This design was run with modified .lib files in place of the original ASAP7 PDK's. Gate delays, capacitances and power were changed (see the excerpt below), so these are not the results of the original ASAP7. The PDK's .lef, .gds and wire RC files are unchanged.

--- config.mk ---
export PLATFORM = asap7
export DESIGN_NAME = servo_pwm_multi
export DESIGN_NICKNAME = d
export VERILOG_FILES = /design/src/rtl/servo_pwm_pkg.sv /design/src/rtl/servo_pwm_channel.sv /design/src/rtl/servo_pwm_multi.sv
export SDC_FILE = /design/constraint.sdc
export NUM_CORES = 1
export LEC_CHECK = 0
export BC_NLDM_LIB_FILES = /design/modified/asap7sc7p5t_AO_RVT_FF_nldm_211120.lib /design/modified/asap7sc7p5t_INVBUF_RVT_FF_nldm_220122.lib /design/modified/asap7sc7p5t_OA_RVT_FF_nldm_211120.lib /design/modified/asap7sc7p5t_SIMPLE_RVT_FF_nldm_211120.lib /design/modified/asap7sc7p5t_SEQ_RVT_FF_nldm_220123.lib
export BUFFER_PORTS_ARGS = -buffer_cell BUFx3_ASAP7_75t_R
export CORE_MARGIN = 1
export CORE_UTILIZATION = 60
export CORNER = BC
export DETAILED_ROUTE_END_ITERATION = 8
export PLACE_DENSITY = 0.8
export REMOVE_ABC_BUFFERS = 1
export SKIP_LAST_GASP = 1
export SYNTH_ARGS = -nofsm -noshare
export SYNTH_HDL_FRONTEND = slang
export SYNTH_SLANG_ARGS = --single-unit
--- constraint.sdc ---
# times in ps, capacitances in fF
create_clock -name clk -period 740 [get_ports clk]
set_input_delay 111 -clock clk [delete_from_list [all_inputs] [get_ports clk]]
set_output_delay 111 -clock clk [all_outputs]
set_load 1 [all_outputs]
--- src/rtl/servo_pwm_pkg.sv ---
// Shared servo PWM constants and the pulse-width clamp, also used by the sequencer.
package servo_pwm_pkg;

    localparam int unsigned DEF_PERIOD_CYC = 1_000_000;
    localparam int unsigned DEF_MIN_CYC    = 100_000;
    localparam int unsigned DEF_MAX_CYC    = 200_000;

    // Zero keeps the channel off; any other request is forced into [lo, hi].
    function automatic logic [31:0] clamp_width(input logic [31:0] v,
                                                input logic [31:0] lo,
                                                input logic [31:0] hi);
        logic [31:0] r;
        r = v;
        if (v == '0)
            r = '0;
        else if (v < lo)
            r = lo;
        else if (v > hi)
            r = hi;
        return r;
    endfunction

endpackage

--- src/rtl/servo_pwm_channel.sv ---
// One PWM channel: double-buffered width (shadow -> active) and registered compare.
module servo_pwm_channel
    import servo_pwm_pkg::*;
#(
    parameter int unsigned CNT_W   = 20,
    parameter int unsigned MIN_CYC = DEF_MIN_CYC,
    parameter int unsigned MAX_CYC = DEF_MAX_CYC
) (
    input  logic             clk,
    input  logic             clr_n,
    input  logic             en,
    input  logic             transfer,
    input  logic             wr_en,
    input  logic [CNT_W-1:0] wr_data,
    input  logic [CNT_W-1:0] count_nxt,
    output logic             pwm
);

    logic [CNT_W-1:0] shadow;
    logic [CNT_W-1:0] active;
    logic [CNT_W-1:0] active_nxt;
    logic [CNT_W-1:0] wr_clamped;

    always_comb begin
        wr_clamped = CNT_W'(clamp_width(32'(wr_data), 32'(MIN_CYC), 32'(MAX_CYC)));
        // Transfer reads the pre-write shadow, so a write on the wrap edge waits a frame.
        active_nxt = transfer ? shadow : active;
    end

    always_ff @(posedge clk or negedge clr_n) begin
        if (!clr_n) begin
            shadow <= '0;
            active <= '0;
            pwm    <= 1'b0;
        end else begin
            if (wr_en)
                shadow <= wr_clamped;
            active <= active_nxt;
            pwm    <= en & (count_nxt < active_nxt);
        end
    end

endmodule

--- src/rtl/servo_pwm_multi.sv ---
// Multi-channel servo PWM: shared frame counter, write decode and per-channel generators.
module servo_pwm_multi
    import servo_pwm_pkg::*;
#(
    parameter int unsigned PERIOD_CYC = DEF_PERIOD_CYC,
    parameter int unsigned N_CH       = 4,
    parameter int unsigned MIN_CYC    = DEF_MIN_CYC,
    parameter int unsigned MAX_CYC    = DEF_MAX_CYC,
    localparam int unsigned CNT_W     = $clog2(PERIOD_CYC),
    localparam int unsigned CH_W      = (N_CH > 1) ? $clog2(N_CH) : 1
) (
    input  logic             clk,
    input  logic             clr_n,
    input  logic             en,
    input  logic             wr_en,
    input  logic [CH_W-1:0]  wr_ch,
    input  logic [CNT_W-1:0] wr_data,
    output logic             wr_err,
    output logic [N_CH-1:0]  pwm_out,
    output logic             frame_start,
    output logic [CNT_W-1:0] count
);

    localparam logic [CNT_W-1:0] LAST = CNT_W'(PERIOD_CYC - 1);
    localparam int unsigned CH_SPAN   = 1 << CH_W;

    logic             en_r;
    logic             wrap;
    logic             transfer;
    logic             wr_bad;
    logic [CNT_W-1:0] count_nxt;

    // Outputs are registered from next-state values so they line up with count.
    always_comb begin
        wrap      = (count == LAST);
        transfer  = ~en | wrap;
        count_nxt = '0;
        if (en && en_r && !wrap)
            count_nxt = count + CNT_W'(1);
    end

    generate
        if (N_CH < CH_SPAN) begin : g_range_chk
            assign wr_bad = (wr_ch >= CH_W'(N_CH));
        end else begin : g_no_range_chk
            assign wr_bad = 1'b0;
        end
    endgenerate

    always_ff @(posedge clk or negedge clr_n) begin
        if (!clr_n) begin
            count       <= '0;
            en_r        <= 1'b0;
            frame_start <= 1'b0;
            wr_err      <= 1'b0;
        end else begin
            count       <= count_nxt;
            en_r        <= en;
            frame_start <= en & (count_nxt == '0);
            wr_err      <= wr_en & wr_bad;
        end
    end

    generate
        for (genvar i = 0; i < N_CH; i++) begin : g_ch
            servo_pwm_channel #(
                .CNT_W   (CNT_W),
                .MIN_CYC (MIN_CYC),
                .MAX_CYC (MAX_CYC)
            ) u_ch (
                .clk       (clk),
                .clr_n     (clr_n),
                .en        (en),
                .transfer  (transfer),
                .wr_en     (wr_en && (wr_ch == CH_W'(i))),
                .wr_data   (wr_data),
                .count_nxt (count_nxt),
                .pwm       (pwm_out[i])
            );
        end
    endgenerate

endmodule

--- asap7_excerpts/config.mk ---
# From asap7/config.mk (excerpt)
# The design's config.mk overrides what is set with ?=.
export DONT_USE_CELLS          = *x1p*_ASAP7* *xp*_ASAP7*
export DONT_USE_CELLS          += SDF* ICG*
export IO_PLACER_H             ?= M4
export IO_PLACER_V             ?= M5
export MIN_ROUTING_LAYER       ?= M2
export MIN_CLK_ROUTING_LAYER   ?= M4
export MAX_ROUTING_LAYER       ?= M7
--- asap7_excerpts/tech.lef ---
# From asap7/lef/asap7_tech_1x_201209.lef (excerpt)
LAYER M2
  TYPE ROUTING ;
  DIRECTION HORIZONTAL ;
  WIDTH 0.018 ;
  PITCH 0.045 0.036 ;
END M2
LAYER M3
  TYPE ROUTING ;
  DIRECTION VERTICAL ;
  PITCH 0.036 ;
  WIDTH 0.018 ;
END M3
LAYER M4
  TYPE ROUTING ;
  DIRECTION HORIZONTAL ;
  PITCH 0.048 ;
  WIDTH 0.024 ;
END M4
LAYER M5
  TYPE ROUTING ;
  DIRECTION VERTICAL ;
  PITCH 0.048 ;
  WIDTH 0.024 ;
END M5
LAYER M6
  TYPE ROUTING ;
  DIRECTION HORIZONTAL ;
  PITCH 0.064 ;
  WIDTH 0.032 ;
END M6
LAYER M7
  TYPE ROUTING ;
  DIRECTION VERTICAL ;
  PITCH 0.064 ;
  WIDTH 0.032 ;
  TYPE ROUTING ;
  DIRECTION VERTICAL ;
END M7
# From asap7/lef/asap7sc7p5t_28_R_1x_220121a.lef (excerpt)
SITE asap7sc7p5t
  CLASS CORE ;
  SIZE 0.054 BY 0.270 ;
END asap7sc7p5t
--- asap7_excerpts/setRC.tcl ---
# From asap7/setRC.tcl (excerpt)
# kohm/um and fF/um, for estimates until the routed wires are extracted.
set_layer_rc -layer M2 -resistance 4.62311E-02 -capacitance 1.84542E-01
set_layer_rc -layer M3 -resistance 3.63251E-02 -capacitance 1.53955E-01
set_layer_rc -layer M4 -resistance 2.03083E-02 -capacitance 1.89434E-01
set_layer_rc -layer M5 -resistance 1.93005E-02 -capacitance 1.71593E-01
set_layer_rc -layer M6 -resistance 1.18619E-02 -capacitance 1.76146E-01
set_layer_rc -layer M7 -resistance 1.25311E-02 -capacitance 1.47030E-01
set_wire_rc -signal -resistance 3.23151E-02 -capacitance 1.73323E-01
set_wire_rc -clock -resistance 5.13971E-02 -capacitance 1.44549E-01
--- asap7_excerpts/modified/cells.lib ---
/* modified .lib: these are not the original PDK's values */
/* Excerpt of the modified library that the flow read. It holds, for a selection of cell families,
   the type with the most total area after synthesis (run 1). Some cells of the worst setup path
   after synthesis (run 1) are included. Some of that path's arcs have their delay table, with only
   the index points near the path's slews and loads. Of an arc's conditions, only those that set its
   delay on the path are kept. The other tables are samples, cut to their first index points. Units
   and nominal conditions, the same in each file, are given once. Other cells, attributes and tables
   are omitted. */
/* /design/modified/asap7sc7p5t_AO_RVT_FF_nldm_211120.lib (modified) */
library (asap7sc7p5t_AO_RVT_FF_nldm_211120) {
  delay_model : table_lookup;
  capacitive_load_unit (1,ff);
  leakage_power_unit : "1pW";
  time_unit : "1ps";
  voltage_unit : "1V";
  input_threshold_pct_fall : 50;
  input_threshold_pct_rise : 50;
  nom_voltage : 0.77;
  output_threshold_pct_fall : 50;
  output_threshold_pct_rise : 50;
  slew_lower_threshold_pct_fall : 10;
  slew_lower_threshold_pct_rise : 10;
  slew_upper_threshold_pct_fall : 90;
  slew_upper_threshold_pct_rise : 90;
  lu_table_template (delay_template_7x7_x1) {
    variable_1 : input_net_transition;
    variable_2 : total_output_net_capacitance;
  }
  power_lut_template (power_template_7x7_x1) {
    variable_1 : input_transition_time;
    variable_2 : total_output_net_capacitance;
  }
  cell (AO21x1_ASAP7_75t_R) {
    area : 0.08748;
    leakage_power () {
      value : 98.4181;
    }
    pin (Y) {
      direction : output;
      function : "(A1 * A2) + (B)";
      internal_power () {
        related_pin : "B";
        when : "(!A1 * !A2)";
        rise_power (power_template_7x7_x1) {
          index_1 ("5, 10, 20");
          index_2 ("0.72, 1.44");
          values ( \
            "0.132037, 0.138248", \
            "0.125697, 0.130808", \
            "0.121985, 0.126618" \
          );
        }
      }
    }
    pin (A1) {
      direction : input;
      capacitance : 0.496006;
    }
    pin (A2) {
      direction : input;
      capacitance : 0.507338;
    }
    pin (B) {
      direction : input;
      capacitance : 0.50757;
    }
  }
  cell (AO21x2_ASAP7_75t_R) {
    area : 0.10206;
    pin (Y) {
      direction : output;
      function : "(A1 * A2) + (B)";
      timing () {
        related_pin : "B";
        timing_sense : positive_unate;
        timing_type : combinational;
        when : "(!A1 * A2)";
        cell_fall (delay_template_7x7_x1) {
          index_1 ("5, 10, 20");
          index_2 ("1.44, 2.88");
          values ( \
            "29.0856, 33.0592", \
            "30.8888, 34.8762", \
            "34.4878, 38.4477" \
          );
        }
      }
    }
    pin (A1) {
      direction : input;
      capacitance : 0.495708;
    }
    pin (A2) {
      direction : input;
      capacitance : 0.508446;
    }
    pin (B) {
      direction : input;
      capacitance : 0.508649;
    }
  }
}
/* /design/modified/asap7sc7p5t_INVBUF_RVT_FF_nldm_220122.lib (modified) */
library (asap7sc7p5t_INVBUF_RVT_FF_nldm_211120) {
  lu_table_template (delay_template_7x7_x1) {
    variable_1 : input_net_transition;
    variable_2 : total_output_net_capacitance;
  }
  cell (BUFx12f_ASAP7_75t_R) {
    area : 0.26244;
    pin (Y) {
      direction : output;
      function : "A";
      timing () {
        related_pin : "A";
        timing_sense : positive_unate;
        timing_type : combinational;
        cell_fall (delay_template_7x7_x1) {
          index_1 ("10, 20, 40");
          index_2 ("5.76, 11.52");
          values ( \
            "19.8124, 22.3123", \
            "24.1165, 26.6358", \
            "30.3507, 32.9991" \
          );
        }
      }
    }
    pin (A) {
      direction : input;
      capacitance : 2.15945;
    }
  }
  cell (BUFx2_ASAP7_75t_R) {
    area : 0.0729;
    leakage_power () {
      value : 150.473;
    }
    pin (Y) {
      direction : output;
      function : "A";
    }
    pin (A) {
      direction : input;
      capacitance : 0.478945;
    }
  }
  cell (INVx1_ASAP7_75t_R) {
    area : 0.04374;
    leakage_power () {
      value : 41.4226;
    }
    pin (Y) {
      direction : output;
      function : "!A";
      timing () {
        related_pin : "A";
        timing_sense : negative_unate;
        timing_type : combinational;
        cell_rise (delay_template_7x7_x1) {
          index_1 ("5, 10");
          index_2 ("0.72, 1.44, 2.88");
          values ( \
            "9.57539, 13.2163, 20.3458", \
            "12.3003, 16.3167, 23.4141" \
          );
        }
      }
    }
    pin (A) {
      direction : input;
      capacitance : 0.690553;
    }
  }
}
/* /design/modified/asap7sc7p5t_OA_RVT_FF_nldm_211120.lib (modified) */
library (asap7sc7p5t_OA_RVT_FF_nldm_211120) {
  lu_table_template (delay_template_7x7_x1) {
    variable_1 : input_net_transition;
    variable_2 : total_output_net_capacitance;
  }
  cell (OA21x2_ASAP7_75t_R) {
    area : 0.10206;
    leakage_power () {
      value : 221.395;
    }
    pin (Y) {
      direction : output;
      function : "(A1 * B) + (A2 * B)";
    }
    pin (A1) {
      direction : input;
      capacitance : 0.630724;
    }
    pin (A2) {
      direction : input;
      capacitance : 0.66146;
    }
    pin (B) {
      direction : input;
      capacitance : 0.649047;
    }
  }
  cell (OA31x2_ASAP7_75t_R) {
    area : 0.2187;
    pin (Y) {
      direction : output;
      function : "(A1 * B1) + (A2 * B1) + (A3 * B1)";
      timing () {
        related_pin : "A2";
        timing_sense : positive_unate;
        timing_type : combinational;
        cell_rise (delay_template_7x7_x1) {
          index_1 ("20, 40, 80");
          index_2 ("1.44, 2.88, 5.76");
          values ( \
            "30.1205, 33.5598, 39.3725", \
            "36.3978, 39.9001, 45.7559", \
            "45.0696, 48.6776, 54.5833" \
          );
        }
      }
    }
    pin (A1) {
      direction : input;
      capacitance : 0.996396;
    }
    pin (A2) {
      direction : input;
      capacitance : 1.00079;
    }
    pin (A3) {
      direction : input;
      capacitance : 1.18186;
    }
    pin (B1) {
      direction : input;
      capacitance : 0.567287;
    }
  }
}
/* /design/modified/asap7sc7p5t_SIMPLE_RVT_FF_nldm_211120.lib (modified) */
library (asap7sc7p5t_SIMPLE_RVT_FF_nldm_250407) {
  lu_table_template (delay_template_7x7) {
    variable_1 : input_net_transition;
    variable_2 : total_output_net_capacitance;
  }
  power_lut_template (power_template_7x7) {
    variable_1 : input_transition_time;
    variable_2 : total_output_net_capacitance;
  }
  cell (AND3x1_ASAP7_75t_R) {
    area : 0.08748;
    cell_leakage_power : 128.965;
    leakage_power () {
      value : 128.965;
    }
    pin (Y) {
      direction : output;
      function : "(A * B * C)";
      timing () {
        related_pin : "C";
        timing_sense : positive_unate;
        timing_type : combinational;
        cell_fall (delay_template_7x7) {
          index_1 ("5, 10");
          index_2 ("0.72, 1.44");
          values ( \
            "12.1068, 14.1776", \
            "13.8889, 15.9569" \
          );
        }
      }
    }
    pin (A) {
      direction : input;
      capacitance : 0.627189;
    }
    pin (B) {
      direction : input;
      capacitance : 0.587949;
    }
    pin (C) {
      direction : input;
      capacitance : 0.6196;
    }
  }
  cell (MAJx2_ASAP7_75t_R) {
    area : 0.13122;
    cell_leakage_power : 246.232;
    leakage_power () {
      value : 246.232;
    }
    pin (Y) {
      direction : output;
      function : "(A * B) + (A * C) + (B * C)";
      timing () {
        related_pin : "A";
        timing_sense : positive_unate;
        timing_type : combinational;
        cell_rise (delay_template_7x7) {
          index_1 ("5, 10, 20");
          index_2 ("1.44, 2.88, 5.76");
          values ( \
            "18.0855, 20.8835, 25.6702", \
            "19.6573, 22.451, 27.226", \
            "22.7666, 25.552, 30.3159" \
          );
        }
      }
    }
    pin (A) {
      direction : input;
      capacitance : 0.620484;
    }
    pin (B) {
      direction : input;
      capacitance : 1.17566;
    }
    pin (C) {
      direction : input;
      capacitance : 1.01244;
    }
  }
  cell (NAND2x1_ASAP7_75t_R) {
    area : 0.08748;
    cell_leakage_power : 151.157;
    leakage_power () {
      value : 151.157;
    }
    pin (Y) {
      direction : output;
      function : "(!A) + (!B)";
      timing () {
        related_pin : "A";
        timing_sense : negative_unate;
        timing_type : combinational;
        cell_rise (delay_template_7x7) {
          index_1 ("5, 10");
          index_2 ("0.72, 1.44, 2.88");
          values ( \
            "9.15083, 11.5135, 16.1062", \
            "11.0849, 13.4617, 18.0856" \
          );
        }
      }
    }
    pin (A) {
      direction : input;
      capacitance : 1.07898;
    }
    pin (B) {
      direction : input;
      capacitance : 1.08055;
    }
  }
  cell (NOR2x1_ASAP7_75t_R) {
    area : 0.08748;
    cell_leakage_power : 95.8744;
    leakage_power () {
      value : 95.8744;
    }
    pin (Y) {
      direction : output;
      function : "(!A * !B)";
      timing () {
        related_pin : "A";
        timing_sense : negative_unate;
        timing_type : combinational;
        cell_rise (delay_template_7x7) {
          index_1 ("5, 10, 20");
          index_2 ("0.72, 1.44");
          values ( \
            "10.7085, 13.6899", \
            "12.632, 15.7086", \
            "15.1101, 18.7782" \
          );
        }
      }
    }
    pin (A) {
      direction : input;
      capacitance : 0.882446;
    }
    pin (B) {
      direction : input;
      capacitance : 0.894394;
    }
  }
  cell (OR4x2_ASAP7_75t_R) {
    area : 0.11664;
    pin (Y) {
      direction : output;
      function : "(A) + (B) + (C) + (D)";
      timing () {
        related_pin : "A";
        timing_sense : positive_unate;
        timing_type : combinational;
        cell_fall (delay_template_7x7) {
          index_1 ("10, 20, 40");
          index_2 ("1.44, 2.88, 5.76");
          values ( \
            "39.3674, 43.8245, 50.9561", \
            "42.9141, 47.3585, 54.4956", \
            "50.5663, 55.0196, 62.1044" \
          );
        }
      }
    }
    pin (A) {
      direction : input;
      capacitance : 0.735787;
    }
    pin (B) {
      direction : input;
      capacitance : 0.687646;
    }
    pin (C) {
      direction : input;
      capacitance : 0.685085;
    }
    pin (D) {
      direction : input;
      capacitance : 0.705281;
    }
  }
  cell (OR5x1_ASAP7_75t_R) {
    area : 0.11664;
    cell_leakage_power : 129.474;
    leakage_power () {
      value : 129.474;
    }
    pin (Y) {
      direction : output;
      function : "(A) + (B) + (C) + (D) + (E)";
    }
    pin (A) {
      direction : input;
      capacitance : 0.635421;
    }
    pin (B) {
      direction : input;
      capacitance : 0.585175;
    }
    pin (C) {
      direction : input;
      capacitance : 0.582931;
    }
    pin (D) {
      direction : input;
      capacitance : 0.583386;
    }
    pin (E) {
      direction : input;
      capacitance : 0.629047;
    }
  }
  cell (TIEHIx1_ASAP7_75t_R) {
    area : 0.04374;
    cell_leakage_power : 1.27132;
    leakage_power () {
      value : 1.27132;
    }
    pin (H) {
      direction : output;
      function : "1";
    }
  }
  cell (XNOR2x2_ASAP7_75t_R) {
    area : 0.16038;
    cell_leakage_power : 271.682;
    leakage_power () {
      value : 271.682;
    }
    pin (Y) {
      direction : output;
      function : "(A * B) + (!A * !B)";
      timing () {
        related_pin : "A";
        timing_sense : non_unate;
        timing_type : combinational;
        cell_rise (delay_template_7x7) {
          index_1 ("5, 10");
          index_2 ("1.44, 2.88, 5.76");
          values ( \
            "38.775, 43.015, 50.6274", \
            "40.9356, 45.1857, 52.7905" \
          );
        }
      }
      internal_power () {
        related_pin : "B";
        rise_power (power_template_7x7) {
          index_1 ("5, 10");
          index_2 ("1.44, 2.88");
          values ( \
            "2.26783, 2.30362", \
            "2.24617, 2.27981" \
          );
        }
      }
    }
    pin (A) {
      direction : input;
      capacitance : 0.952371;
    }
    pin (B) {
      direction : input;
      capacitance : 0.892619;
    }
  }
}
/* /design/modified/asap7sc7p5t_SEQ_RVT_FF_nldm_220123.lib (modified) */
library (asap7sc7p5t_SEQ_RVT_FF_nldm_220123) {
  lu_table_template (delay_template_7x7) {
    variable_1 : input_net_transition;
    variable_2 : total_output_net_capacitance;
  }
  power_lut_template (passive_power_template_7x1) {
    variable_1 : input_transition_time;
  }
  cell (DFFASRHQNx1_ASAP7_75t_R) {
    area : 0.37908;
    leakage_power () {
      value : 196.391;
    }
    pin (QN) {
      direction : output;
      function : "IQN";
      timing () {
        related_pin : "CLK";
        timing_sense : non_unate;
        timing_type : rising_edge;
        cell_fall (delay_template_7x7) {
          index_1 ("5, 10");
          index_2 ("2.88, 5.76");
          values ( \
            "78.0835, 94.1711", \
            "80.6518, 96.7346" \
          );
        }
      }
    }
    pin (CLK) {
      direction : input;
      capacitance : 0.437742;
      internal_power () {
        when : "(!D * !RESETN * !SETN * !QN)";
        rise_power (passive_power_template_7x1) {
          index_1 ("5, 10, 20");
          values ( \
            "0.57534, 0.567015, 0.558952" \
          );
        }
      }
    }
    pin (D) {
      direction : input;
      capacitance : 0.542383;
    }
    pin (RESETN) {
      direction : input;
      capacitance : 0.698531;
    }
    pin (SETN) {
      direction : input;
      capacitance : 1.01308;
    }
    ff (IQN,IQNN) {
      clear : "!SETN";
      clocked_on : "CLK";
      next_state : "!D";
      preset : "!RESETN";
    }
  }
}
(results with the modified .lib)
-- The excerpt's cells in the synthesized netlist (run 1)
- cells by type (cell ; count ; total area (um2)):
    DFFASRHQNx1 ; 178 ; 67.476
    AO21x1 ; 111 ; 9.710
    XNOR2x2 ; 47 ; 7.538
    NOR2x1 ; 85 ; 7.436
    AND3x1 ; 82 ; 7.173
    BUFx2 ; 63 ; 4.593
    INVx1 ; 87 ; 3.805
    NAND2x1 ; 40 ; 3.499
    MAJx2 ; 24 ; 3.149
    OR5x1 ; 25 ; 2.916
    OA21x2 ; 23 ; 2.347
    OA31x2 ; 4 ; 0.875
    BUFx12f ; 3 ; 0.787
    AO21x2 ; 3 ; 0.306
    OR4x2 ; 1 ; 0.117
    TIEHIx1 ; 1 ; 0.044
    other types (36) ; 251 ; 28.664
    all cells ; 1028 ; 150.436

-- Worst setup path after synthesis (run 1), arc by arc
Ideal clock, no wire load.
- path type: register to register
- launch clock arrival: 0.0 ps
- arc by arc (cell ; timing arc ; edges ; input transition (ps) ; output load (fF) ; cell delay (ps) ; arrival at the output (ps)):
    DFFASRHQNx1 ; CLK to QN ; rise to fall ; 0.0 ; 4.26 ; 83.2 ; 83.2
    OR5x1 ; E to Y ; fall to fall ; 55.7 ; 1.10 ; 53.1 ; 136.4
    BUFx6f ; A to Y ; fall to fall ; 19.1 ; 7.49 ; 26.6 ; 163.0
    OR2x6 ; B to Y ; fall to fall ; 14.4 ; 3.07 ; 28.2 ; 191.2
    OR4x2 ; A to Y ; fall to fall ; 11.5 ; 4.93 ; 49.4 ; 240.6
    BUFx12f ; A to Y ; fall to fall ; 29.0 ; 8.90 ; 28.3 ; 269.0
    BUFx12f ; A to Y ; fall to fall ; 12.5 ; 5.95 ; 21.0 ; 290.0
    AND3x1 ; C to Y ; fall to fall ; 9.5 ; 0.51 ; 13.1 ; 303.1
    AO21x2 ; B to Y ; fall to fall ; 6.0 ; 2.21 ; 31.6 ; 334.6
    AO32x1 ; B1 to Y ; fall to fall ; 16.8 ; 1.61 ; 42.9 ; 377.5
    AO222x2 ; B2 to Y ; fall to fall ; 21.3 ; 0.39 ; 51.0 ; 428.5
    AO32x1 ; B1 to Y ; fall to fall ; 13.7 ; 0.87 ; 37.4 ; 465.9
    AOI21x1 ; A2 to Y ; fall to rise ; 15.1 ; 0.98 ; 16.7 ; 482.6
    OA31x2 ; A2 to Y ; rise to rise ; 20.2 ; 0.54 ; 28.0 ; 510.7
- data arrival time: 510.7 ps
- data required time: 715.2 ps
- path slack: 204.5 ps

(results with the modified .lib)
==> flow_summary_export.csv, run 1 <==
group,metric,value,unit
power_and_ir_drop,power_density,6687,mW/mm²
worst_setup_path,max_stage_delay,99,ps
timing,fmax,1499,MHz
timing,setup_viol,0,
synthesis,synth-simple-area-share,21.09,%
global_route,grt_use_total,12.16,%
synthesis,synthDistinctLibCells,52,
synthesis,synthAdderAreaFrac,2.093,%
detailed_routing,num_vias,10593,
power_and_ir_drop,leakage,133.4,nW
die,coreArea,246.9,µm²
clock_tree,cts_tree,"done",
die,die_x,17.83,µm
timing,slew_headroom,30.50,%
layout,final-seq-area,67.48,µm²
worst_setup_path,crit_chain,"OR5x1 > OR2x6 > OR4x2 > NAND2x2 > BUFx6f > AO21x1 > XNOR2x2 > NOR3x1 > AO32x1 > AOI21x1 > OA31x2",
synthesis,yosys_warnings,1,
synthesis,synth_area,150.4,µm²
worst_setup_path,endpoint_kind,"flop",
timing,worst_clock_skew,8.661,ps
clock_tree,root_buffer,"BUFx4",
global_route,grt_start_max_net_pins,103,
power_and_ir_drop,swShare,23.71,%
worst_setup_path,arrival,736,ps
detailed_routing,drt-initial-drc-count,466,
timing,final.period_utilization,90.15,%
die,pin_count,52,
timing,slew_violations,0,
power_and_ir_drop,internal_power,0.0008497,W
clock_tree,hold_buffers,0,
layout,post-route-cell-area,166.6,µm²
clock_tree,cts_buffers,17,
detailed_routing,drt_wl_total,3217,µm
synthesis,synth_comb_area_leader,"simple AND/OR/NAND/NOR gates",
synthesis,syn_inst,1028,
layout,fin_nets,1227,
clock_tree,cts.sinks,178,
clock_tree,cts_max_level,4,
clock_tree,clk_latency,91,ps
worst_setup_path,crit_fanout,33,
clock_tree,postCtsSetupBuffers,0,
worst_setup_path,critPathSlowestCell,"DFFASRHQNx1",
layout,utilization,67.46,%
synthesis,ys.flop_type,"DFFASRHQNx1",
timing,whs,32.51,ps
timing,rsz0062_at_grt,"false",
clock_tree,path_clk_slew,20,ps
worst_setup_path,startpoint_type,"flop",
status,status,"finished clean",
power_and_ir_drop,switchingPower,0.0002641,W
detailed_routing,drc,0,
placed_design,numPortBuffers,50,
worst_setup_path,critPathRequiredTime,809,ps
global_route,grt_pass1_wl,4959,µm
power_and_ir_drop,power,0.001114,W
layout,syn_to_final_growth,10.73,%
synthesis,synth-seq-area-share,44.85,%
detailed_routing,wl_per_cell,2.419,µm
synthesis,synth-compound-area-share,18.20,%
die,num_rows,58,
synthesis,post_synth_xor_area_fraction,5.883,%
layout,layout_common_cells,"DFFASRHQNx1 (178), TIEHIx1 (178), AO21x1 (111)",
flow_run,maxCapViolCount,0,
die,die_y,17.83,µm
layout,drive_gt1_share,24.46,%
power_and_ir_drop,p_seq_share,51.6,%
min_path,hold_class,"in -> async",
timing,max_slew.worst_pin.slew,222.4,ps
placed_design,dp_hpwl,2359,µm
layout,nFillCells,1225,
worst_setup_path,path_class,"reg -> reg",
worst_setup_path,cp_top_family,"simple AND/OR/NAND/NOR gates",
detailed_routing,viasPerCell,7.965,
worst_setup_path,path_buf_inv,1,
detailed_routing,ant_nets,0,
power_and_ir_drop,clkPwrFrac,29.2,%
timing,hold_violations,0,
synthesis,synth_seq_cells,178,
placed_design,place_area,160.0,µm²
layout,diodes,0,
detailed_routing,drt-pass1-iter-count,4,
placed_design,place_congestion,0.5975,
die,start_util,60.92,%
layout,multi_input_area,71.11,µm²
synthesis,syn_avg_cell_area,0.1463,µm²
die,die_area,318.1,µm²
global_route,grt_overflow,0,
power_and_ir_drop,ir_worst_vdd,2.428,mV
clock_tree,cts_max_path_buffers,2,
synthesis,synth-async-reset-ratio,100.0,%
timing,min_period,667.1,ps
clock_tree,cts.repair.resized,0,
power_and_ir_drop,combPwrFrac,19.2,%
global_route,grt_pass1_vias,9003,
[metal layers]
layer	track usage, %	part of all wire (%)	wire length [µm]
M4	3.835	16	515
M6	0	0	0
M2	31.73	35	1140
M7	0	0	0
M3	22.23	46	1475
M5	2.781	2.6	85
[worst reg2reg max path, stage delays in order, from the launching register on]
cell         delay [ps]
DFFASRHQNx1          99
OR5x1                87
OR2x6                50
OR4x2                79
NAND2x2              64
BUFx6f               52
AO21x1               52
XNOR2x2              49
NOR3x1               20
AO32x1               43
AOI21x1              24
OA31x2               32
[path summary, 6_finish.rpt]
| check | slack (ps) | depth (start not counted) | startpoint | endpoint |
|---|---|---|---|---|
| max reg2reg | 73 | 11 | count[0] | g_ch[3].u_ch.pwm |
| min | 33 | 1 | clr_n | g_ch[2].u_ch.active[2] |
| min in group clk | 49 | 3 | wr_data[14] | g_ch[3].u_ch.shadow[14] |
| min reg2reg | 65 | 1 | g_ch[3].u_ch.active[0] | g_ch[3].u_ch.active[0] |
| max in group asynchronous | 513 | 2 | clr_n | g_ch[0].u_ch.active[10] |
| max | 73 | 11 | count[0] | g_ch[3].u_ch.pwm |
[Yosys cell counts, types with 16 or more instances]
master | instances | share of area (%)
DFFASRHQNx1 | 178 | 45
AO21x1 | 111 | 6.5
INVx1 | 87 | 2.5
NOR2x1 | 85 | 4.9
AND3x1 | 82 | 4.8
BUFx2 | 63 | 3.1
XNOR2x2 | 47 | 5.0
NAND2x1 | 40 | 2.3
AOI21x1 | 27 | 2.1
OR5x1 | 25 | 1.9
MAJx2 | 24 | 2.1
OA21x2 | 23 | 1.6
AND2x2 | 22 | 1.3
OR3x1 | 20 | 1.2
OA211x2 | 19 | 1.5
BUFx3 | 16 | 0.93
OR4x1 | 16 | 1.1
[flip-flops by register name, indices dropped and copies added (netlist names)]
signal	cells
count	20
en_r	1
frame_start	1
g_ch.u_ch.active	80
g_ch.u_ch.pwm	4
g_ch.u_ch.shadow	72
[power by group through the flow]
stage          combinational [W]  clock, W  sequential (W)
5_1_grt                 0.000222  0.000337        0.000576
4_1_cts                 0.000211  0.000326        0.000574
2_1_floorplan           0.000178         0        0.000581
3_3_place_gp            0.000209         0        0.000588
3_5_place_dp            0.000211         0        0.000588
6_report                0.000214  0.000325        0.000575
[cell type report]
type                    instances  area share (%)
clock buffers                  19           2.328
tie cells                     179           4.700
clock inverters                13           1.628
inverters                     102           2.836
flip-flops and latches        178           40.51
multi-input cells             662           42.69
repair buffers                 61           3.282
well taps                     116           2.031
[logic make-up (layout without fill, tap and decap cells)]
kind of cell | after synthesis | after routing
fa+ha+maj | 24 | 24
xor+xnor | 55 | 55
flops | 178 | 178
buf+inv | 186 | 195
other cells | 2 | 179
simple gates | 337 | 337
compound gates | 246 | 246
[metrics by stage]
stage                     setup TNS [ps]  setup slack (ps)  cells
after floorplan                   -5.596            -5.596   1121
after global placement                 0             97.42   1298
after detailed placement               0             89.10   1298
after CTS                              0             84.21   1330
after global routing                   0             61.06   1330
final                                  0             72.91   1330
Power figures use the tool's default switching activity.
==> run 2: changes to the inputs <==
Settings changed: ABC_AREA from default to 1, CORE_MARGIN 1 to 1.2, CORE_UTILIZATION 60 to 57, PLACE_DENSITY 0.8 to 0.79.
Clock period 740 ps to 570 ps, I/O delays scaled along.
(results with the modified .lib)
==> run 2 against run 1 <==
Final cell count grew 36%. First-iteration DRC count decreased by 33%. Sequential power rose by 26%. Area after synthesis is 26% higher. Count of clock-buffer cells in the layout up 3. Global-route usage fell by 0.91 points. Clock power grew 41%. Register-to-register slack got worse by 16 ps. Hold slack worse by 24 ps. Critical path type unchanged. Critical endpoint is now g_ch[0].u_ch.pwm.
==> flow_summary_export.csv, run 2 <==
group,metric,value,unit
worst_setup_path,r2r_cells,12,
clock_tree,cts_max_path_buffers,2,
detailed_routing,ant_nets,0,
global_route,grt_overflow,0,
placed_design,numPortBuffers,50,
worst_setup_path,cp_top_family,"simple AND/OR/NAND/NOR gates",
synthesis,synth-async-reset-ratio,100.0,%
global_route,grt_use_total,11.25,%
clock_tree,hold_buffers,0,
worst_setup_path,reg2reg_setup_slack,57,ps
detailed_routing,top_layer_used,"M6",
synthesis,synth-seq-area-share,35.58,%
timing,rsz0062_at_grt,"false",
die,num_rows,67,
layout,final-seq-area,67.48,µm²
detailed_routing,m3_length,1991,µm
layout,syn_to_final_growth,8.956,%
flow_run,maxCapViolCount,0,
worst_setup_path,startpoint_type,"flop",
layout,diodes,0,
timing,max_slew.worst_pin.slew,264.9,ps
synthesis,synth_top_area_share,35.58,%
detailed_routing,drt-pass1-iter-count,4,
worst_setup_path,crit_chain,"NOR2x2 > NAND2x1 > NOR2x1 > NAND3x2 > NAND2x2 > BUFx6f > NAND2x1 > OAI21x1 > XOR2x2 > NAND3x1 > NOR2x1 > AOI21x1",
power_and_ir_drop,combPwrFrac,23.1,%
clock_tree,cts.repair.resized,0,
layout,drive_gt1_share,13.66,%
worst_setup_path,path_buf_inv,1,
worst_setup_path,critPathSlowestCell,"DFFASRHQNx1",
synthesis,syn_inst,1480,
worst_setup_path,path_class,"reg -> reg",
clock_tree,postCtsSetupBuffers,0,
power_and_ir_drop,leakage,189.9,nW
worst_setup_path,critPathRequiredTime,635,ps
layout,largest_reg_flops,80,
synthesis,yosys_warnings,1,
timing,worst_clock_skew,6.516,ps
global_route,grt_start_max_net_pins,88,
detailed_routing,wl_m2,1452,µm
placed_design,place_congestion,0.5872,
power_and_ir_drop,clkPwrFrac,29.8,%
timing,fmax,1949,MHz
timing,whs,8.464,ps
power_and_ir_drop,p_seq_share,47.2,%
worst_setup_path,crit_fanout,43,
layout,utilization,62.78,%
global_route,grt_pass1_vias,11585,
synthesis,synth_seq_cells,178,
detailed_routing,drc,0,
detailed_routing,num_vias,13292,
detailed_routing,m4WireLength,426,µm
clock_tree,root_buffer,"BUFx4",
detailed_routing,wl_per_cell,2.189,µm
die,start_util,57.62,%
power_and_ir_drop,power_density,7421,mW/mm²
synthesis,synthDistinctLibCells,31,
layout,multi_input_area,108.6,µm²
clock_tree,path_clk_slew,22,ps
power_and_ir_drop,ir_worst_vdd,3.627,mV
timing,tns,0,ps
layout,largest-register,"g_ch.u_ch.active",
layout,fin_nets,1682,
layout,final_common_cell,"NAND2x1",
min_path,hold_class,"in -> async",
worst_setup_path,arrival,578,ps
timing,setup_ws,56.95,ps
status,status,"finished clean",
synthesis,synth_area,189.7,µm²
worst_setup_path,crit_start,"count[0]",
synthesis,ys.flop_type,"DFFASRHQNx1",
power_and_ir_drop,swShare,25.96,%
die,die_x,20.64,µm
clock_tree,cts_tree,"done",
timing,hold_violations,0,
synthesis,synth_commonest_cells,"NAND2x1 (359), OAI21x1 (205), DFFASRHQNx1 (178), INVx1 (145), NOR2x1 (118)",
timing,slew_violations,0,
detailed_routing,viasPerCell,7.372,
die,coreArea,329.2,µm²
layout,nFillCells,1775,
clock_tree,cts.sinks,178,
detailed_routing,drt_wl_total,3946,µm
clock_tree,cts_max_level,4,
power_and_ir_drop,internal_power,0.001135,W
worst_setup_path,r2r_start,"count[0]",
die,pin_count,52,
global_route,grt_pass1_wl,6190,µm
die,die_area,426.1,µm²
power_and_ir_drop,switchingPower,0.0003981,W
clock_tree,cts_buffers,17,
power_and_ir_drop,power,0.001534,W
worst_setup_path,max_stage_delay,96,ps
placed_design,dp_slack,73.11,ps
die,die_y,20.64,µm
layout,largestRegisters,"g_ch.u_ch.active: 80 flops, g_ch.u_ch.shadow: 72 flops, count: 20 flops",
synthesis,synth_most_common_cell,"NAND2x1",
synthesis,yosys.area.top_type,"DFFASRHQNx1",
clock_tree,clk_latency,90,ps
layout,layout_common_cells,"NAND2x1 (359), OAI21x1 (205), DFFASRHQNx1 (178), TIEHIx1 (178), INVx1 (143)",
timing,min_period,513.0,ps
worst_setup_path,crit_cells,12,
synthesis,syn_avg_cell_area,0.1282,µm²
synthesis,synth_area_leaders,"DFFASRHQNx1 (36%), NAND2x1 (17%), OAI21x1 (13%)",
worst_setup_path,endpoint_kind,"flop",
timing,final.period_utilization,90.01,%
timing,setup_viol,0,
timing,slew_headroom,17.21,%
placed_design,dp_hpwl,2910,µm
detailed_routing,drt-initial-drc-count,314,
## run 2: metal layers
layer | vias up | track usage [%]
M7 | - | 0
M6 | 0 | 0
M5 | 2 | 2.142
M4 | 78 | 2.257
M3 | 867 | 22.66
M2 | 7459 | 27.87
M1 | 4886 | -
## run 2: kinds of logic after synthesis
kind of cell	synth area share, %
adder cells (fa/ha/maj)	0.7610
flip-flops	35.58
AO/OA/AOI/OAI	19.96
XOR/XNOR	1.015
AND/OR/NAND/NOR	35.52
buffers and inverters	7.118
other	0.04612
## run 2: area by class of cell
type / instances / area share (%)
multi-input cells: 1064 / 52.55
flip-flops and latches: 178 / 32.65
tie cells: 179 / 3.789
inverters: 151 / 3.274
repair buffers: 65 / 2.907
clock buffers: 22 / 2.512
well taps: 134 / 1.891
clock inverters: 10 / 0.4233
## run 2: final timing paths
| check | endpoint |
|---|---|
| min | g_ch[0].u_ch.active[13] |
| max | g_ch[0].u_ch.pwm |
| min reg2reg | g_ch[0].u_ch.active[1] |
| min in group clk | g_ch[2].u_ch.shadow[13] |
| max reg2reg | g_ch[0].u_ch.pwm |
| max in group asynchronous | g_ch[3].u_ch.active[4] |
## run 2: power groups by stage
stage                     logic, W  clock network [W]  registers, W
after floorplan           0.000307                  0      0.000737
after global placement    0.000348                  0      0.000740
after detailed placement  0.000351                  0      0.000741
after CTS                 0.000352           0.000461      0.000723
after global routing      0.000369           0.000474      0.000725
final                     0.000354           0.000457      0.000723
## run 2: worst register-to-register path, delay by kind of cell, from the launching register on
family | cells | stage delay [ps]
compound gates | 2 | 44
xor+xnor | 1 | 59
buf+inv | 1 | 43
flops | 1 | 96
simple gates | 8 | 245
## run 2: through the flow
step | instances | cell area [µm²]
3_3_place_gp | 1771 | 200.6
4_1_cts | 1803 | 206.7
2_1_floorplan | 1572 | 190.6
6_report | 1803 | 206.7
3_5_place_dp | 1771 | 200.6
5_1_grt | 1803 | 206.7
==> run 3: changes to the inputs <==
Settings changed: ABC_AREA 1 to 0, CORE_UTILIZATION 57 to 56.
(results with the modified .lib)
==> run 3 against run 2 <==
Register-to-register slack got worse by 48 ps. Die area fell by 17%. Cell area fell by 18%. Largest power group unchanged. Wire length fell by 16%. Count of clock-buffer cells in the layout fell by 4. Setup slack got worse by 48 ps.
==> flow_summary_export.csv, run 3 (synthesis results as in run 1) <==
group,metric,value,unit
clock_tree,cts_max_path_buffers,2,
placed_design,dp_hpwl,2432,µm
detailed_routing,drt-pass1-iter-count,4,
clock_tree,postCtsSetupBuffers,0,
worst_setup_path,path_buf_inv,1,
worst_setup_path,crit_fanout,16,
detailed_routing,ant_nets,0,
layout,layout_common_cells,"DFFASRHQNx1 (178), TIEHIx1 (178), AO21x1 (111)",
layout,syn_to_final_growth,12.12,%
global_route,top_usage_layer,"M2",
layout,largest_reg_flops,80,
timing,hold_violations,0,
layout,largestRegisters,"g_ch.u_ch.active: 80 flops, g_ch.u_ch.shadow: 72 flops, count: 20 flops",
die,die_area,353.1,µm²
timing,worst_clock_skew,6.840,ps
power_and_ir_drop,power,0.001426,W
power_and_ir_drop,power_density,8455,mW/mm²
global_route,grt_overflow,0,
clock_tree,cts_tree,"done",
placed_design,place_congestion,0.6173,
worst_setup_path,crit_chain,"OR5x1 > OR2x6 > OR4x2 > BUFx3 > AND3x1 > AO21x1 > AO32x1 > AO222x2 > AO32x1 > AOI21x1 > OA31x2",
worst_setup_path,path_class,"reg -> reg",
placed_design,numPortBuffers,50,
clock_tree,root_buffer,"BUFx4",
worst_setup_path,max_stage_delay,81,ps
flow_run,maxCapViolCount,0,
timing,slew_headroom,18.78,%
clock_tree,path_clk_slew,20,ps
die,coreArea,264.2,µm²
layout,largest-register,"g_ch.u_ch.active",
global_route,grt_pass1_vias,9130,
clock_tree,cts.sinks,178,
layout,post-route-cell-area,168.7,µm²
detailed_routing,num_vias,10781,
timing,min_period,561.1,ps
layout,nFillCells,1296,
die,pin_count,52,
worst_setup_path,endpoint_kind,"flop",
placed_design,place_area,162.1,µm²
detailed_routing,wl_per_cell,2.436,µm
die,die_y,18.79,µm
global_route,grt_use_m3,21.39,%
worst_setup_path,cp_top_family,"compound AO/OA/AOI/OAI gates",
worst_setup_path,arrival,628,ps
power_and_ir_drop,ir_worst_vdd,3.042,mV
clock_tree,cts_max_level,4,
timing,slew_violations,0,
global_route,grt_start_max_net_pins,80,
worst_setup_path,critPathSlowestCell,"DFFASRHQNx1",
detailed_routing,wl_m2,1174,µm
timing,rsz0062_at_grt,"false",
detailed_routing,m4WireLength,486,µm
power_and_ir_drop,leakage,138.2,nW
timing,max_slew.worst_pin.slew,259.9,ps
global_route,grt_pass1_wl,5061,µm
layout,diodes,0,
clock_tree,cts_buffers,17,
worst_setup_path,cp_common_cell,"AO32x1",
layout,drive_gt1_share,25.95,%
detailed_routing,viasPerCell,7.945,
clock_tree,clk_latency,90,ps
detailed_routing,drc,0,
worst_setup_path,critPathRequiredTime,637,ps
detailed_routing,m3_length,1576,µm
detailed_routing,drt-initial-drc-count,338,
min_path,hold_class,"in -> async",
die,start_util,56.94,%
status,status,"finished clean",
die,die_x,18.79,µm
global_route,gr-usage-m4,3.565,%
timing,fmax,1782,MHz
timing,setup_viol,0,
detailed_routing,drt_wl_total,3305,µm
timing,final.period_utilization,98.43,%
worst_setup_path,startpoint_type,"flop",
die,num_rows,60,
layout,fin_nets,1250,
global_route,m2_usage,29.05,%
global_route,grt_use_total,11.35,%
run 3: cell types whose count changed in the layout (fill, tap and decap cells not counted), sizes merged, moves of 24 or more:
cell | before | now
AO21 | 12 | 114
OR5 | 0 | 25
AND2 | 65 | 22
OR3 | 0 | 24
AOI21 | 102 | 27
NAND2 | 363 | 45
XNOR2 | 5 | 49
INV | 161 | 109
OAI21 | 205 | 4
NOR2 | 124 | 85
NAND3 | 50 | 1
run 3: worst paths after layout:
path / start / to / slack (ps) / cells past startpoint
max in group asynchronous: clr_n / count[0] / 361 / 3
worst max register to register: count[2] / g_ch[3].u_ch.pwm / 9 / 11
min in group clk: wr_data[14] / g_ch[3].u_ch.shadow[14] / 26 / 3
worst min register to register: g_ch[3].u_ch.active[0] / g_ch[3].u_ch.active[0] / 66 / 1
worst max-delay path: count[2] / g_ch[3].u_ch.pwm / 9 / 11
worst min-delay path: clr_n / g_ch[0].u_ch.active[5] / 13 / 2
run 3: layer usage:
layer,vias to the layer above,part of all wire [%]
M3,962,48
M7,-,0
M2,5998,36
M1,3763,-
M4,56,15
M5,2,2.0
M6,0,0
run 3: power breakdown:
group / switching, W / internal (W) / leakage [nW]
sequential: 0.0000325 / 0.000714 / 20.5
clock: 0.000194 / 0.000208 / 7.27
combinational: 0.000117 / 0.000160 / 110
run 3: what timing repair did:
action	4_1_cts	5_1_grt
endpoints found under the setup margin	0	2
resized for setup	0	1
endpoints found under the hold margin	0	3
hold buffers	0	1
run 3: through the flow:
step	hold WS (ps)	instances	utilization (%)	setup TNS, ps	setup slack [ps]
final	12.90	1357	63.85	0	8.934
after global routing	11.12	1357	63.85	0	3.375
after CTS	9.393	1356	63.81	0	12.57
after detailed placement	64.63	1324	61.37	0	19.72
after global placement	63.87	1324	61.37	0	26.06
after floorplan	57.27	1121	-	-671.5	-175.6
run 3: worst register-to-register path, stage delays in order, from the launching register on:
cell and delay, ps:
DFFASRHQNx1 81, OR5x1 57, OR2x6 37, OR4x2 71, BUFx3 51, AND3x1 19
AO21x1 31, AO32x1 45, AO222x2 52, AO32x1 43, AOI21x1 22, OA31x2 31
run 3: area by class of cell:
type | count | area (µm²) | share of cell area [%]
clock buffers | 18 | 3.441 | 2.040
clock inverters | 14 | 3.003 | 1.781
inverters | 102 | 4.724 | 2.801
multi-input cells | 662 | 71.12 | 42.16
flip-flops and latches | 178 | 67.48 | 40.00
well taps | 120 | 3.499 | 2.075
tie cells | 179 | 7.829 | 4.642
repair buffers | 84 | 7.582 | 4.495
